--- config.mk ---
export PLATFORM = asap7
export DESIGN_NAME = spi_rom_reader
export DESIGN_NICKNAME = d
export VERILOG_FILES = /design/src/rtl/spi_rom_reader_pkg.sv /design/src/rtl/spi_rom_reader_rx.sv /design/src/rtl/spi_rom_reader.sv
export SDC_FILE = /design/constraint.sdc
export NUM_CORES = 1
export LEC_CHECK = 0
export BUFFER_PORTS_ARGS = -buffer_cell BUFx2_ASAP7_75t_R
export CORE_ASPECT_RATIO = 0.6
export CORE_UTILIZATION = 46
export CORNER = BC
export CTS_CLUSTER_DIAMETER = 50
export DETAILED_ROUTE_END_ITERATION = 10
export GPL_ROUTABILITY_DRIVEN = 0
export GPL_TIMING_DRIVEN = 0
export HOLD_SLACK_MARGIN = 12.0
export PLACE_DENSITY = 0.67
export SYNTH_ARGS = -nofsm -noshare
export SYNTH_HDL_FRONTEND = slang
export SYNTH_SLANG_ARGS = --single-unit
--- constraint.sdc ---
# times in ps, capacitances in fF
create_clock -name clk_i -period 430 [get_ports clk_i]
set_input_delay 43 -clock clk_i [delete_from_list [all_inputs] [get_ports clk_i]]
set_output_delay 43 -clock clk_i [all_outputs]
set_load 3 [all_outputs]
--- src/rtl/spi_rom_reader_pkg.sv ---
// Shared constants and state encoding for the SPI flash READ sequencer.
package spi_rom_reader_pkg;

  localparam logic [7:0] SPI_CMD_READ = 8'h03;
  localparam int         SPI_ADDR_W   = 24;
  localparam int         SPI_LEN_W    = 16;

  typedef enum logic [2:0] {
    ST_IDLE,
    ST_CMD,
    ST_ADDR,
    ST_DATA,
    ST_FIN
  } state_e;

endpackage

--- src/rtl/spi_rom_reader_rx.sv ---
// Receive side: assembles MISO bits into bytes and holds each one for a
// valid/ready handshake with the downstream pixel path.
module spi_rom_reader_rx
  import spi_rom_reader_pkg::*;
(
  input  logic       clk_i,
  input  logic       reset_ni,
  input  logic       sample_i,
  input  logic       lastBit_i,
  input  logic       miso_i,
  input  logic       ready_i,
  output logic [7:0] data_o,
  output logic       valid_o,
  output logic       stall_o
);

  logic [6:0] shift_q, shift_d;
  logic [7:0] data_q, data_d;
  logic       valid_q, valid_d;

  // A load on the handshake edge keeps valid high so no byte is dropped.
  always_comb begin
    shift_d = shift_q;
    data_d  = data_q;
    valid_d = valid_q;
    if (valid_q && ready_i) begin
      valid_d = 1'b0;
    end
    if (sample_i) begin
      if (lastBit_i) begin
        data_d  = {shift_q, miso_i};
        valid_d = 1'b1;
      end else begin
        shift_d = {shift_q[5:0], miso_i};
      end
    end
  end

  always_ff @(posedge clk_i) begin
    if (!reset_ni) begin
      shift_q <= '0;
      data_q  <= '0;
      valid_q <= 1'b0;
    end else begin
      shift_q <= shift_d;
      data_q  <= data_d;
      valid_q <= valid_d;
    end
  end

  assign data_o  = data_q;
  assign valid_o = valid_q;
  assign stall_o = valid_q && !ready_i;

endmodule

--- src/rtl/spi_rom_reader.sv ---
// SPI flash READ sequencer: sends CMD+ADDR, streams len bytes from MISO to a
// valid/ready consumer, with SCLK at clk/2 that pauses under backpressure.
module spi_rom_reader
  import spi_rom_reader_pkg::*;
#(
  parameter logic [7:0] CMD    = SPI_CMD_READ,
  parameter int         ADDR_W = SPI_ADDR_W,
  parameter int         LEN_W  = SPI_LEN_W
) (
  input  logic              clk_i,
  input  logic              reset_ni,
  input  logic              start_i,
  input  logic [ADDR_W-1:0] addr_i,
  input  logic [LEN_W-1:0]  len_i,
  output logic              busy_o,
  output logic              done_o,
  output logic [7:0]        out_data_o,
  output logic              out_valid_o,
  input  logic              out_ready_i,
  output logic              spi_cs_o,
  output logic              spi_sclk_o,
  output logic              spi_mosi_o,
  input  logic              spi_miso_i
);

  localparam int CNT_W = LEN_W + 3;
  localparam int TX_W  = 8 + ADDR_W;

  state_e           state_q, state_d;
  logic [CNT_W-1:0] bitCnt_q, bitCnt_d;
  logic [LEN_W-1:0] len_q, len_d;
  logic [TX_W-1:0]  txSr_q, txSr_d;
  logic             sclk_q, sclk_d;
  logic             cs_q, cs_d;
  logic             mosi_q, mosi_d;
  logic             busy_q, busy_d;
  logic             done_q, done_d;

  logic             rxSample, rxLastBit, rxStall, lastDataBit;
  logic [CNT_W-1:0] dataBitsM1;

  assign dataBitsM1  = {len_q, 3'b000} - CNT_W'(1);
  assign lastDataBit = (bitCnt_q == dataBitsM1);
  assign rxLastBit   = (bitCnt_q[2:0] == 3'd7);

  // In CMD/ADDR, cs low marks the setup cycle that raises cs and presents bit 0.
  always_comb begin
    state_d  = state_q;
    bitCnt_d = bitCnt_q;
    len_d    = len_q;
    txSr_d   = txSr_q;
    sclk_d   = sclk_q;
    cs_d     = cs_q;
    mosi_d   = mosi_q;
    busy_d   = busy_q;
    done_d   = 1'b0;
    rxSample = 1'b0;
    case (state_q)
      ST_IDLE: begin
        if (start_i) begin
          len_d    = len_i;
          txSr_d   = {CMD, addr_i};
          bitCnt_d = '0;
          busy_d   = 1'b1;
          state_d  = (len_i == '0) ? ST_FIN : ST_CMD;
        end
      end
      ST_CMD, ST_ADDR: begin
        if (!cs_q) begin
          cs_d   = 1'b1;
          mosi_d = txSr_q[TX_W-1];
        end else if (!sclk_q) begin
          sclk_d = 1'b1;
        end else begin
          sclk_d   = 1'b0;
          mosi_d   = txSr_q[TX_W-2];
          txSr_d   = txSr_q << 1;
          bitCnt_d = bitCnt_q + CNT_W'(1);
          if (state_q == ST_CMD && bitCnt_q == CNT_W'(7)) begin
            state_d  = ST_ADDR;
            bitCnt_d = '0;
          end else if (state_q == ST_ADDR && bitCnt_q == CNT_W'(ADDR_W - 1)) begin
            state_d  = ST_DATA;
            bitCnt_d = '0;
          end
        end
      end
      ST_DATA: begin
        if (!sclk_q) begin
          if (!(rxLastBit && rxStall)) begin
            sclk_d   = 1'b1;
            rxSample = 1'b1;
          end
        end else begin
          sclk_d   = 1'b0;
          bitCnt_d = bitCnt_q + CNT_W'(1);
          if (lastDataBit) begin
            state_d = ST_FIN;
          end
        end
      end
      ST_FIN: begin
        cs_d    = 1'b0;
        busy_d  = 1'b0;
        done_d  = 1'b1;
        state_d = ST_IDLE;
      end
      default: begin
        state_d = ST_IDLE;
      end
    endcase
  end

  always_ff @(posedge clk_i) begin
    if (!reset_ni) begin
      state_q  <= ST_IDLE;
      bitCnt_q <= '0;
      len_q    <= '0;
      txSr_q   <= '0;
      sclk_q   <= 1'b0;
      cs_q     <= 1'b0;
      mosi_q   <= 1'b0;
      busy_q   <= 1'b0;
      done_q   <= 1'b0;
    end else begin
      state_q  <= state_d;
      bitCnt_q <= bitCnt_d;
      len_q    <= len_d;
      txSr_q   <= txSr_d;
      sclk_q   <= sclk_d;
      cs_q     <= cs_d;
      mosi_q   <= mosi_d;
      busy_q   <= busy_d;
      done_q   <= done_d;
    end
  end

  spi_rom_reader_rx u_rx (
    .clk_i     (clk_i),
    .reset_ni  (reset_ni),
    .sample_i  (rxSample),
    .lastBit_i (rxLastBit),
    .miso_i    (spi_miso_i),
    .ready_i   (out_ready_i),
    .data_o    (out_data_o),
    .valid_o   (out_valid_o),
    .stall_o   (rxStall)
  );

  assign busy_o     = busy_q;
  assign done_o     = done_q;
  assign spi_cs_o   = cs_q;
  assign spi_sclk_o = sclk_q;
  assign spi_mosi_o = mosi_q;

endmodule
# ---- Word level (Yosys, flattened, before mapping)
# Cells that the tools add are included.
dict set report classes {
  addsub 2
  eq_ne 15
  mux 35
  bitwise 1
  n_reduce_logical 23
}
# operator count
set op_table {}
lappend op_table {{$mux W19} 6}
lappend op_table {{$mux W32} 3}
lappend op_table {{$pmux W32 S2} 1}
lappend op_table {{$pmux W19 S3} 1}
lappend op_table {{$mux W3} 8}
lappend op_table {{$add A19 B1 Y19 const B} 1}
lappend op_table {{$eq A19 B19 Y1} 1}
lappend op_table {{$eq A19 B3 Y1 const B} 1}
lappend op_table {{$eq A19 B5 Y1 const B} 1}
lappend op_table {{$sub A19 B1 Y19 const B} 1}
lappend op_table {{$logic_not A16 Y1} 1}
lappend op_table {{$mux W1} 12}
lappend op_table {{$ne A2 B2 Y1 const B} 6}
lappend op_table {{$reduce_and A2 Y1} 6}
lappend op_table {{$pmux W3 S3} 1}
lappend op_table {{$reduce_bool A2 Y1} 4}
lappend op_table {{$eq A3 B2 Y1 const B} 2}
lappend op_table {{$eq A3 B3 Y1 const B} 2}
lappend op_table {{$pmux W1 S2} 3}
lappend op_table {{$reduce_and A6 Y1} 1}
lappend op_table {{$logic_and A1 B1 Y1} 5}
lappend op_table {{$reduce_and A5 Y1} 1}
lappend op_table {{$reduce_and A4 Y1} 1}
lappend op_table {{$eq A3 B1 Y1 const B} 1}
lappend op_table {{other kinds (6)} 6}
dict set report totals {
  register_bits 91
  output_inout_bits 14
  word_cells 88
}

# ---- Longest topological paths before layout
# Gate-level depths: netlist of run 1.
dict set report logic_depth {
  word_depth 7
  depth_mapped 10
  depth_no_buf 7
}

# ---- Hierarchy
# A second synthesis of run 1 with hierarchy kept.
dict set report unflattened {
  cells_unflattened 513
  hier_area_um2 69.138
}
# mod instances cells_per_inst area_per_inst_um2
set by_module_without_submodules {}
lappend by_module_without_submodules {spi_rom_reader 1 442 59.807}
lappend by_module_without_submodules {spi_rom_reader_rx 1 71 9.331}

# ---- Least setup slack after synthesis of run 1
# No wires, ideal clock.
dict set report synth_path {
  path_kind {register -> register}
  from {reg bitCnt_q[1]}
  to {reg bitCnt_q[17]}
  setup_ps 14.9
  arrival_ps 276.1
  t_required_ps 415.1
  setup_slack_ps 139.0
  path_stages_with_launch 8
  path_buffers 0
  synth_period_minus_slack_ps 291.0
  path_cell_list {DFFHQNx1 OR3x2 OR5x1 OR3x2 OR4x2 OR5x1 XOR2x2 AND2x4}
}
dict set report synth_between {
  elab_chain_len 7
}
# element line_no
set synth_lines {}
lappend synth_lines {{from (decl)} spi_rom_reader.sv:30} ;# logic [CNT_W-1:0] bitCnt_q, bitCnt_d;
lappend synth_lines {{from (signal assigned)} spi_rom_reader.sv:127} ;# bitCnt_q <= bitCnt_d;
lappend synth_lines {{branches (longest 6 deep; another with $add A19 B1 Y19)} -}
lappend synth_lines {{$pmux W19 S3 *} spi_rom_reader.sv:58} ;# case (state_q)
# Every way passes the cells marked *. The select of a mux whose other input is x is not followed.
# A chain may end at the register's enable or synchronous reset.

# ---- Final worst setup path of run 1
# Ends and elaborated chain as after synthesis.

==> metrics.md, run 1 <==
| Metric | Value |
|---|---|
| M4 Use GR | `0.0251` |
| R2R Path Start | `bitCnt_q[1]` |
| CP Launch Type | `register` |
| Critical Path Fanout Max | `8` |
| Clock Tree Buf Depth | `2` |
| Die area | `203 um^2` |
| Seq cells post-synth | `just over 90` |
| Seq/Total Area, Yosys | `0.388` |
| Final design utilization | `0.543` |
| Routed Antenna Nets | `0` |
| Tmin final | `301 ps` |
| Vias | `5062` |
| Leak | `49.3 nW` |
| Post-synth top area share | `0.388` |
| Hold depth | `2` |
| Largest net degree at the start of global routing | `17` |
| M3 global-route usage | `0.142` |
| GR Util All Layers | `0.0838` |
| Core Area | `~140 um^2` |
| PD cells | `~17000 nW/um^2` |
| Mapped Area | `68.4 um^2` |
| RSZ-0062 raised after global routing | `false` |
| Setup TNS | `0 ps` |
| Final setup skew | `4.20 ps` |
| IO Count | `59` |
| DR iter-0 viols | `roughly 140` |
| GRT M2 Usage | `0.222` |
| Syn avg cell area | `0.130 um^2` |
| Period utilisation layout | `0.700` |
| Most used DFF post-synth | `DFFHQNx1` |
| CP Capture Type | `register` |
| Final Hold Fails | `0` |
| Netlist cell types | `33` |
| HPWL after DPL | `~1100 um` |
| Wirelength per Cell | `roughly 2.0 um` |
| Slew @ Worst Pin | `roughly 65 ps` |
| DRC Markers | `0` |
| Worst-skew pair later-pin latency | `around 50 ps` |
| Clock Tree Root | `BUFx4` |
| TritonCTS clock tree | `done` |
| PortBufs | `57` |
| Max_cap viols | `0` |
| R2R Path End | `bitCnt_q[17]` |
| Gr ovfl total | `0` |
| Vias in the first global route | `roughly 4600` |
| Maximum clock rate | `between 3000 and 4000 MHz` |
| Critical path class | `reg -> reg` |
| Fraction of layout cells with a size suffix above 1 | `0.403` |
| Hold path start | `len_i[0]` |
| Clk slew on worst S/H paths | `between 20 and 25 ps` |
| Gr busiest metal | `M2` |
| P&R area growth vs syn | `14.6%` |
| Setup repair bufs after CTS | `0` |
| Final #Nets | `about 660` |
| Initial Util | `0.474` |
| Diodes inserted | `0` |
| Die Ht | `between 10 and 15 um` |
| Final Setup Violations | `0` |
| Post-Route WL | `approximately 1400 um` |
| Largest cells by area after synthesis | `DFFHQNx1 39%, OA211x2 10%, NAND2x1 8.7%` |
| Syn_nets | `~570` |
| Worst vdd ir | `roughly 0.004 V` |
| Hold Path Sink | `len_q[0]` |
| Via/cell ratio | `7.41` |
| Count leader, synth | `DFFHQNx1` |
| Final Slew Violations | `0` |
| Outcome | `finished clean` |
| Syn Inst Count | `roughly 530` |
| R2R cell count | `7` |
| Reg2reg setup slack | `between 100 and 150 ps` |
| CTS Buf Count | `9` |
| Cell Rows | `34` |
| YS warnings | `1` |
| Clock sinks | `91` |
| First-pass GRT wire length | `between 2000 and 2500 um` |
| H-tree depth | `3` |
| Commonest cells in the netlist | `91 x DFFHQNx1, 68 x NAND2x1, 61 x OA211x2` |
| WP data required | `474 ps` |
| Die W | `about 18 um` |
| 1st-pass router iterations | `4` |
| Ys async rst share | `0` |
| Worst min path class | `in -> reg` |
| Largest area contributor in the netlist | `DFFHQNx1` |
| Crit path DAT | `approximately 340 ps` |
| Normalized max-slew margin | `0.796` |
==> timing repair <==
item                      4_1_cts  5_1_grt
hold buffers                   13        3
resized for setup               0        0
hold endpoints to repair       13        3
==> how the worst max path moves through the flow <==
stage                start            to  slack [ps]  cells after the start
2_1_floorplan  bitCnt_q[1]  bitCnt_q[17]         139                      7
3_3_place_gp   bitCnt_q[1]  bitCnt_q[17]         128                      7
3_5_place_dp   bitCnt_q[1]  bitCnt_q[17]         128                      7
4_1_cts        bitCnt_q[1]  bitCnt_q[17]         131                      7
5_1_grt        bitCnt_q[1]  bitCnt_q[17]         124                      7
6_report       bitCnt_q[1]  bitCnt_q[17]         129                      7
==> kinds of logic after synthesis <==
family,count (synthesis),share of synthesized area
simple gates,202,0.278
flops,91,0.388
buf+inv,75,0.0637
xor+xnor,24,0.0563
fa+ha+maj,1,0.00192
compound gates,133,0.212
==> registers in the layout (all words and copies together) (netlist names) <==
signal        cells
spi_mosi_o        1
u_rx.shift_q      7
len_q            16
done_o            1
spi_sclk_o        1
u_rx.data_o       8
txSr_q           32
bitCnt_q         19
busy_o            1
u_rx.valid_o      1
state_q           3
spi_cs_o          1
==> critical path: stages, from the launching register on <==
cell      delay [ps]
DFFHQNx1          51
OR3x2             39
OR5x1             38
OR3x2             34
OR4x2             42
OR5x1             46
XOR2x2            30
AND2x4            13
==> layout make-up <==
cell class | instances | area, um^2
Fill cell | 775 | 65.9
Multi-Input combinational cell | 360 | 37.5
Sequential cell | 91 | 26.5
Timing Repair Buffer | 73 | 5.32
Buffer | 37 | 2.70
Tap cell | 68 | 1.98
Clock buffer | 12 | 1.87
Inverter | 38 | 1.66
Clock inverter | 4 | 0.816
==> per-layer routing <==
metal  up-vias  routed length, um
M7           -                  0
M6           0                  0
M5           0                 47
M4          47                114
M3         304                564
M2        2705                669
M1        2006                  -
==> through the flow <==
step / cell area [um^2] / total power, mW / hold slack, ps / setup WS [ps] / std cells
finish: 78.4 / 1.35 / 14.8 / 129 / 683
floorplan: 68.4 / 1.03 / 45.2 / 139 / 526
global route: 78.4 / 1.39 / 12.6 / 124 / 683
detailed placement: 74.5 / 1.11 / 46.9 / 128 / 651
CTS: 78.2 / 1.34 / 12.3 / 131 / 680
global placement: 74.5 / 1.10 / 46.0 / 128 / 651
==> power breakdown <==
part	switching, mW	internal, mW
logic	0.306	0.281
clock network	0.123	0.122
registers	0.0698	0.443
total	0.499	0.847
==> cells in the final DEF (no fill, tap or decap), drive strengths merged <==
cell / n
AND2: 14
AND3: 28
AND4: 10
AND5: 6
AO21: 39
AO22: 1
AOI21: 2
AOI211: 1
AOI22: 1
AOI221: 2
BUF: 122
CKINVDC: 2
DFFHQN: 91
INV: 40
MAJ: 1
NAND2: 68
NAND3: 2
NOR2: 31
NOR3: 4
OA21: 10
OA211: 61
OA22: 1
OAI21: 15
OR2: 3
OR3: 21
OR4: 9
OR5: 6
XNOR2: 11
XOR2: 13
Note: power is estimated with default switching activity, not from simulation.
==> run 2: changes to the inputs <==
clock period = 305 ps   (was 430 ps; I/O delays follow)
==> run 2 against run 1 <==
Die area stayed put. Non-clock buffer count rose by 41. Core utilization increased by 2.1 points. Flip-flop and latch count is the same. Clock skew up 0.17 ps. Worst hold slack lost 1.5 ps. Critical endpoint unchanged. Largest cell class unchanged.
==> metrics.md, run 2 (same netlist as run 1, synthesis figures left out) <==
| Metric | Value |
|---|---|
| Gr ovfl total | `0` |
| Switching Power | `roughly 700 uW` |
| TritonCTS clock tree | `done` |
| R2R cell count | `7` |
| H-tree depth | `3` |
| RSZ-0062 raised after global routing | `false` |
| WP data required | `roughly 350 ps` |
| IO Count | `59` |
| Worst vdd ir | `about 0.0057 V` |
| Period utilisation layout | `0.968` |
| Cell Rows | `34` |
| Wl on M2 | `676 um` |
| Die Ht | `~11 um` |
| Final setup skew | `roughly 4.4 ps` |
| Core Area | `144 um^2` |
| Diodes inserted | `0` |
| DRC Markers | `0` |
| Hold path start | `addr_i[3]` |
| Non-Filler Instances | `724` |
| Commonest non-fill, non-tap cell in the layout | `BUFx2` |
| Final Setup Violations | `0` |
| Normalized max-slew margin | `0.797` |
| Initial Util | `0.474` |
| Reg power frac | `0.379` |
| Largest net degree at the start of global routing | `17` |
| CP Launch Type | `register` |
| Logic gate share of total power | `0.440` |
| P&R area growth vs syn | `19.0%` |
| Most frequent cells in the layout | `152 x BUFx2, 89 x DFFHQNx1, 68 x NAND2x1` |
| Worst min path class | `in -> reg` |
| Slew @ Worst Pin | `approximately 65 ps` |
| Switching Share | `0.370` |
| Hold depth | `3` |
| First-pass GRT wire length | `roughly 2300 um` |
| Post-Route WL | `1430 um` |
| Crit path DAT | `339 ps` |
| Max reg flops | `32` |
| R2R Path Start | `bitCnt_q[1]` |
| DR iter-0 viols | `168` |
| Outcome | `finished clean` |
| Setup TNS | `0 ps` |
| Routed Antenna Nets | `0` |
| GR Util All Layers | `0.0851` |
| Routed M4 length | `~110 um` |
| Clk slew on worst S/H paths | `between 20 and 25 ps` |
| Critical path class | `reg -> reg` |
| Placed cells | `651` |
| Tmin final | `roughly 300 ps` |
| Reg with most FFs | `txSr_q` |
| Clock sinks | `91` |
| Clk pwr share | `0.181` |
| Final Slew Violations | `0` |
| Max_cap viols | `0` |
| Critical Path Fanout Max | `8` |
| Maximum clock rate | `approximately 3400 MHz` |
| Top flop regs | `txSr_q x32, bitCnt_q x19, len_q x16` |
| Final #Nets | `696` |
| Hold Path Sink | `txSr_q[3]` |
| CP Capture Type | `register` |
| Via/cell ratio | `approximately 7.2` |
| Fraction of layout cells with a size suffix above 1 | `0.444` |
| R2R Path End | `bitCnt_q[17]` |
| PortBufs | `57` |
| Die area | `around 200 um^2` |
| Internal | `~1.2 mW` |
| PD cells | `23500 nW/um^2` |
| CTS Buf Count | `9` |
| M3 WL | `roughly 590 um` |
| Vias | `~5200` |
| 1st-pass router iterations | `4` |
| Leak | `just over 50 nW` |
| Wirelength per Cell | `1.97 um` |
| HPWL after DPL | `approximately 1100 um` |
| Vias in the first global route | `slightly below 5000` |
| Final Hold Fails | `0` |
| Clock Tree Root | `BUFx4` |
| Reg2reg setup slack | `10 ps` |
| Clock Tree Buf Depth | `2` |
| Die W | `roughly 18 um` |
| Worst-skew pair later-pin latency | `approximately 50 ps` |
-- run 2: cell type report --
class,instances,area [um^2]
Buffer,37,2.70
Clock buffer,12,1.87
Clock inverter,4,0.816
Fill cell,772,62.8
Inverter,38,1.66
Multi-Input combinational cell,360,37.5
Sequential cell,91,26.6
Tap cell,68,1.98
Timing Repair Buffer,114,8.31
-- run 2: repair_timing --
item	CTS	global route
gates resized for setup	0	2
hold endpoints to repair	34	9
endpoints found under the setup margin	0	1
hold buffers	48	9
setup buffers	0	0
-- run 2: how the worst max path moves through the flow --
stage                start      endpoint  cells past startpoint
3_5_place_dp   bitCnt_q[1]  bitCnt_q[17]                      7
6_report       bitCnt_q[1]  bitCnt_q[17]                      7
4_1_cts        bitCnt_q[1]  bitCnt_q[17]                      7
2_1_floorplan  bitCnt_q[1]  bitCnt_q[17]                      7
3_3_place_gp   bitCnt_q[1]  bitCnt_q[17]                      7
5_1_grt        bitCnt_q[1]  bitCnt_q[17]                      7
-- run 2: through the flow --
stage / utilization / setup WS, ps / hold slack, ps / cell area (um^2) / power [mW]
after global placement: 0.517 / 3.27 / 46.0 / 74.5 / 1.55
final: 0.564 / 9.84 / 13.3 / 81.4 / 1.91
after global routing: 0.564 / 4.85 / 12.3 / 81.4 / 1.97
after detailed placement: 0.517 / 2.74 / 46.9 / 74.5 / 1.56
after floorplan: - / 14.0 / 41.6 / 68.4 / 1.45
after CTS: 0.560 / 5.95 / 12.0 / 80.7 / 1.90
-- run 2: critical path, stage by stage (launching register included) --
cell and delay (ps):
DFFHQNx2 53, OR3x2 38, OR5x1 38, OR3x2 34
OR4x2 42, OR5x1 41, XOR2x2 30, AND2x4 13
-- run 2: power by group through the flow --
stage	sequential (mW)	combinational, mW	clock [mW]
after detailed placement	0.742	0.818	0
after global routing	0.731	0.879	0.360
after CTS	0.723	0.835	0.347
after global placement	0.740	0.810	0
after floorplan	0.729	0.725	0
final	0.724	0.841	0.346
-- run 2: metal layers --
| metal | share of wire | GRT usage | up-vias |
|---|---|---|---|
| M1 | - | - | 2088 |
| M7 | 0 | 0 | - |
| M4 | 0.078 | 0.0237 | 47 |
| M3 | 0.41 | 0.145 | 308 |
| M2 | 0.47 | 0.225 | 2798 |
| M5 | 0.036 | 0.0241 | 0 |
| M6 | 0 | 0 | 0 |
